**config.mk**
```make
export PLATFORM = asap7
export DESIGN_NAME = coin_acceptor
export DESIGN_NICKNAME = d
export VERILOG_FILES = /design/src/rtl/coin_acceptor.sv
export SDC_FILE = /design/constraint.sdc
export NUM_CORES = 1
export LEC_CHECK = 0
export BUFFER_PORTS_ARGS = -buffer_cell BUFx2_ASAP7_75t_R
export CAP_MARGIN = 20
export CORE_AREA = 1 1 8.8 9
export CORNER = TC
export CTS_CLUSTER_SIZE = 14
export DETAILED_ROUTE_END_ITERATION = 10
export DIE_AREA = 0 0 9.8 10
export HOLD_SLACK_MARGIN = 6.0
export PLACE_DENSITY = 0.68
export SLEW_MARGIN = 10
export SYNTH_ARGS = -nofsm -noshare
export SYNTH_HDL_FRONTEND = slang
export SYNTH_SLANG_ARGS = --single-unit
```
**constraint.sdc**
```tcl
# times in ps, capacitances in fF
create_clock -name clock -period 359 [get_ports clock]
set_input_delay 53.85 -clock clock [delete_from_list [all_inputs] [get_ports clock]]
set_output_delay 53.85 -clock clock [all_outputs]
set_load 1 [all_outputs]
```
**src/rtl/coin_acceptor.sv**
```systemverilog
// Coin-slot front end: synchronises and debounces the nickel/dime sensors,
// queues qualified coins in a small FIFO and paces them out as coin codes.
module coin_acceptor #(
    parameter int DEBOUNCE     = 3,
    parameter int PULSE_CYCLES = 1,
    parameter int GAP_CYCLES   = 2,
    parameter int DEPTH        = 4
) (
    input  logic       clock,
    input  logic       reset,
    input  logic       nickel_in,
    input  logic       dime_in,
    input  logic       accept_en,
    output logic [1:0] coin,
    output logic       reject,
    output logic       busy,
    output logic [2:0] pending
);

    localparam logic [3:0] DB_M1     = 4'(DEBOUNCE - 1);
    localparam logic [3:0] DB_MAX    = 4'(DEBOUNCE);
    localparam logic [3:0] PULSE_LEN = 4'(PULSE_CYCLES);
    localparam logic [3:0] GAP_LEN   = 4'(GAP_CYCLES);
    localparam logic [2:0] DEPTH_C   = 3'(DEPTH);
    localparam logic [2:0] LAST_PTR  = 3'(DEPTH - 1);

    typedef enum logic [1:0] {
        IDLE  = 2'd0,
        DRIVE = 2'd1,
        GAP   = 2'd2
    } state_t;

    logic [1:0] raw_w;
    logic [1:0] s_sync;
    logic [1:0] qual;
    logic [1:0] vld_q;
    logic       jam;
    logic       coin_valid;
    logic [1:0] code;
    logic       push;
    logic       pop;
    logic       drop;
    logic       coin_clr;

    assign raw_w = {dime_in, nickel_in};

    // Synchroniser output is only trusted once two post-reset samples have
    // passed through it, so a sensor held high through reset never arms.
    always_ff @(posedge clock) begin
        if (reset) begin
            vld_q <= 2'b00;
        end else begin
            vld_q <= {vld_q[0], 1'b1};
        end
    end

    genvar gi;
    generate
        for (gi = 0; gi < 2; gi++) begin : g_chan
            logic       meta_q;
            logic       sync_q;
            logic [3:0] cnt_q;
            logic [3:0] cnt_d;
            logic       armed_q;
            logic       armed_d;

            assign s_sync[gi] = sync_q;
            assign qual[gi]   = armed_q && sync_q && (cnt_q == DB_M1);

            always_comb begin
                cnt_d   = cnt_q;
                armed_d = armed_q;
                if (!sync_q) begin
                    cnt_d = 4'd0;
                end else if (cnt_q != DB_MAX) begin
                    cnt_d = cnt_q + 4'd1;
                end
                if (vld_q[1] && !sync_q) begin
                    armed_d = 1'b1;
                end else if (qual[gi] || jam) begin
                    armed_d = 1'b0;
                end
            end

            always_ff @(posedge clock) begin
                if (reset) begin
                    meta_q  <= 1'b0;
                    sync_q  <= 1'b0;
                    cnt_q   <= 4'd0;
                    armed_q <= 1'b0;
                end else begin
                    meta_q  <= raw_w[gi];
                    sync_q  <= meta_q;
                    cnt_q   <= cnt_d;
                    armed_q <= armed_d;
                end
            end
        end
    endgenerate

    // Both sensors high when either qualifies means two coins in the slot.
    assign jam        = (|qual) && (&s_sync);
    assign coin_valid = (|qual) && !jam;
    assign code       = qual[0] ? 2'b01 : 2'b10;

    logic [1:0] mem [DEPTH];
    logic [2:0] wr_ptr_q;
    logic [2:0] rd_ptr_q;
    logic [2:0] count_q;
    logic [2:0] count_d;

    assign push = coin_valid && accept_en && ((count_q != DEPTH_C) || pop);
    assign drop = coin_valid && !push;

    always_comb begin
        count_d = count_q;
        unique case ({push, pop})
            2'b10:   count_d = count_q + 3'd1;
            2'b01:   count_d = count_q - 3'd1;
            default: count_d = count_q;
        endcase
    end

    always_ff @(posedge clock) begin
        if (push) begin
            mem[wr_ptr_q] <= code;
        end
    end

    always_ff @(posedge clock) begin
        if (reset) begin
            wr_ptr_q <= 3'd0;
            rd_ptr_q <= 3'd0;
            count_q  <= 3'd0;
        end else begin
            if (push) begin
                wr_ptr_q <= (wr_ptr_q == LAST_PTR) ? 3'd0 : wr_ptr_q + 3'd1;
            end
            if (pop) begin
                rd_ptr_q <= (rd_ptr_q == LAST_PTR) ? 3'd0 : rd_ptr_q + 3'd1;
            end
            count_q <= count_d;
        end
    end

    state_t     state_q;
    state_t     state_d;
    logic [3:0] pcnt_q;
    logic [3:0] pcnt_d;
    logic [1:0] coin_q;
    logic       reject_q;
    logic       busy_q;

    always_comb begin
        state_d  = state_q;
        pcnt_d   = pcnt_q;
        pop      = 1'b0;
        coin_clr = 1'b0;
        unique case (state_q)
            IDLE: begin
                if (count_q != 3'd0) begin
                    pop     = 1'b1;
                    state_d = DRIVE;
                    pcnt_d  = 4'd1;
                end
            end
            DRIVE: begin
                if (pcnt_q == PULSE_LEN) begin
                    coin_clr = 1'b1;
                    state_d  = GAP;
                    pcnt_d   = 4'd1;
                end else begin
                    pcnt_d = pcnt_q + 4'd1;
                end
            end
            GAP: begin
                if (pcnt_q == GAP_LEN) begin
                    state_d = IDLE;
                    pcnt_d  = 4'd0;
                end else begin
                    pcnt_d = pcnt_q + 4'd1;
                end
            end
            default: begin
                state_d = IDLE;
                pcnt_d  = 4'd0;
            end
        endcase
    end

    // coin_q doubles as the FIFO's registered read port.
    always_ff @(posedge clock) begin
        if (reset) begin
            state_q  <= IDLE;
            pcnt_q   <= 4'd0;
            coin_q   <= 2'b00;
            reject_q <= 1'b0;
            busy_q   <= 1'b0;
        end else begin
            state_q  <= state_d;
            pcnt_q   <= pcnt_d;
            reject_q <= drop || jam;
            busy_q   <= (count_d != 3'd0) || (state_d != IDLE);
            if (pop) begin
                coin_q <= mem[rd_ptr_q];
            end else if (coin_clr) begin
                coin_q <= 2'b00;
            end
        end
    end

    assign coin    = coin_q;
    assign reject  = reject_q;
    assign busy    = busy_q;
    assign pending = count_q;

endmodule

```
==> results.py <==
metrics = {
    "clock_tree": {
        "cts-buffers-inserted": 5,
        "cts_max_level": 2,
        "post_cts_resized": 0,
        "cts_tree": "done",
        "clock_sinks": 43,
        "clkTransAtPathRegs_ps": 39,
        "clockBufferDepth": 2,
        "postCtsSetupRepairBufs": 0,
        "root_buffer": "BUFx2",
        "cts-hold-fix-buffers": 0,
        "worstSkewPairLatency_ps": 55,
    },
    "run_status": {
        "outcome": "finished, final reports clean",
    },
    "synth": {
        "synth_nets": 231,
        "synth_top_area_cell": "DFFHQNx1",
        "yosys_warnings": 1,
        "synthTopCellsByCount": "DFFHQNx1, INVx1, AND2x2",
        "synth.distinct_cells": 28,
        "synth.top_cell.area_share_pct": 43.1,
        "avgSynthCellArea_sq_um": 0.129,
        "synth_cells": 226,
        "seq_area_frac_synth_pct": 43.1,
        "yosysMostFrequentCell": "DFFHQNx1",
        "synthTopCellsByArea": "DFFHQNx1, AND2x2, INVx1, NOR2x1, AO21x1",
        "syn_area_sq_um": 29.1,
        "synth-seq-cells": 43,
        "ys.flop_type": "DFFHQNx1",
        "async_flop_share_pct": 0,
    },
    "pwr": {
        "p_per_area_nw_per_um2": 11300,
        "vdd_drop_max_mv": 2.77,
        "leakage_nw": 29.4,
        "p_total_mw": 0.364,
    },
    "floorplanning": {
        "start_util_pct": 48.2,
        "row_count": 29,
        "core-area_sq_um": 60.5,
        "fp.dieW_um": 9.80,
        "fp.dieH_um": 10,
        "dieArea_sq_um": 98.0,
        "io_pins": 12,
    },
    "grt": {
        "grt_pass1_vias": 1702,
        "grt_start_max_net_pins": 17,
        "grt_use_total_pct": 5.67,
        "gr-total-overflow": 0,
        "grt_pass1_wl_um": 717,
    },
    "timing": {
        "rsz0062_at_grt": "false",
        "timing.final.crit_share_pct": 77.4,
        "finalSetupTns_ps": 0,
        "setup_viol": 0,
        "hold_viol": 0,
        "maxSlewHeadroom_pct": 74.2,
        "fmax_mhz": 3600,
        "slew_viol_final": 0,
        "max_slew.worst_pin.slew_ps": 82.4,
        "min_period_ps": 278,
        "skew_ps": 4.79,
    },
    "final_layout": {
        "area_growth_pct": 10.7,
        "diodes": 0,
        "multi_input_area_sq_um": 14.7,
        "regArea_sq_um": 12.5,
        "final_core_util_pct": 53.3,
        "nNetsFinal": 247,
        "fillers": 339,
        "drive_above_1_share_pct": 31.3,
    },
    "job": {
        "maxCapViolCount": 0,
    },
    "setup_path": {
        "cp.arrival_ps": 322,
        "path_max_fanout": 9,
        "endpoint_kind": "register",
        "crit_type": "reg -> reg",
        "cp-start-kind": "register",
        "required_ps": 403,
        "r2r_slack_ps": 81,
        "r2r_cells": 6,
    },
    "routing": {
        "drtIter0Drc": 13,
        "avgViaCountPerCell": 5.97,
        "detail-route-antenna-nets": 0,
        "drt_pass1_iterations": 3,
        "drc_errors": 0,
        "num_vias": 1796,
        "routedWlPerCell_um": 1.38,
        "routed_wl_um": 414,
    },
    "place": {
        "place_congestion": 0.503,
        "io_buffers": 11,
        "hpwl_um": 311,
    },
    "hold_path": {
        "hold_class": "in -> reg",
        "holdPathStages": 2,
    },
}
worst max-delay path: stages, from the launching register on:
cell and delay, ps:
DFFHQNx1 72, NOR2x1 18, AND5x2 52, OAI21x1 33
OR3x1 49, NOR2x1 21, AO21x2 20
cell type report:
type,instances,share of cell area [%]
inverter,37,5.02
clock inverter,1,0.226
tap,58,5.25
timing repair buffer,13,2.99
multi-input combinational,142,45.5
clock buffer,7,2.13
sequential,43,38.9
cell families (layout without fill, tap and decap cells):
kind of cell | count (synthesis) | in the layout | share of synthesized area [%]
compound gates | 53 | 53 | 19.9
xor+xnor | 6 | 6 | 3.30
buf+inv | 41 | 58 | 6.56
flops | 43 | 43 | 43.1
simple gates | 83 | 83 | 27.1
metrics by stage:
step / setup slack (ps) / hold WS, ps / instance area (sq um) / instances
after floorplan: 95.9 / 48.9 / 29.1 / 226
after global placement: 88.6 / 49.2 / 31.4 / 292
after detailed placement: 84.2 / 49.8 / 31.4 / 292
after CTS: 82.3 / 8.07 / 32.2 / 300
after global routing: 75.4 / 6.63 / 32.2 / 301
final: 81.2 / 10.7 / 32.2 / 301
registers in the layout, summed over array words and instances, names as in the netlist, 3 cells and up, named ones only:
register      flops
g_chan.cnt_q      8
mem               8
pcnt_q            4
pending           3
where the power goes:
part	internal, mW	leakage (nW)	switching, mW	total [mW]
clock	0.0321	0.861	0.0459	0.0780
sequential	0.162	9.49	0.0132	0.175
combinational	0.0561	19.1	0.0554	0.111
layer usage:
metal / share of wire, % / vias up / wire, um / track usage, %
M7: 0 / - / 0 / 0
M6: 0 / 0 / 0 / 0
M5: 2.9 / 0 / 12 / 2.01
M4: 5.6 / 10 / 23 / 2.01
M3: 46 / 64 / 190 / 10.9
M2: 45 / 952 / 188 / 12.6
M1: - / 770 / - / -
placed cells by master, fill, tap and decap left out, types with 2 or more instances in the layout:
master,n
DFFHQNx1,43
OA211x2,7
AND3x1,9
AO22x1,2
INVx1,37
BUFx2,17
XNOR2x2,4
NAND2x1,12
OR2x2,5
XOR2x2,2
AND5x2,2
OA21x2,10
OR4x1,3
AOI21x1,8
OAI22x1,2
OR3x1,11
AND2x2,20
NOR2x1,17
OAI21x1,4
AO21x1,16
path summary, 6_finish.rpt:
check,startpoint,endpoint
max,g_chan[0].sync_q$_SDFF_PP0_,mem[1][0]$_DFFE_PP_
min,nickel_in,g_chan[0].meta_q$_SDFF_PP0_
max reg2reg,g_chan[0].sync_q$_SDFF_PP0_,mem[1][0]$_DFFE_PP_
min reg2reg,g_chan[0].meta_q$_SDFF_PP0_,g_chan[0].sync_q$_SDFF_PP0_
Power figures use the tool's default switching activity.
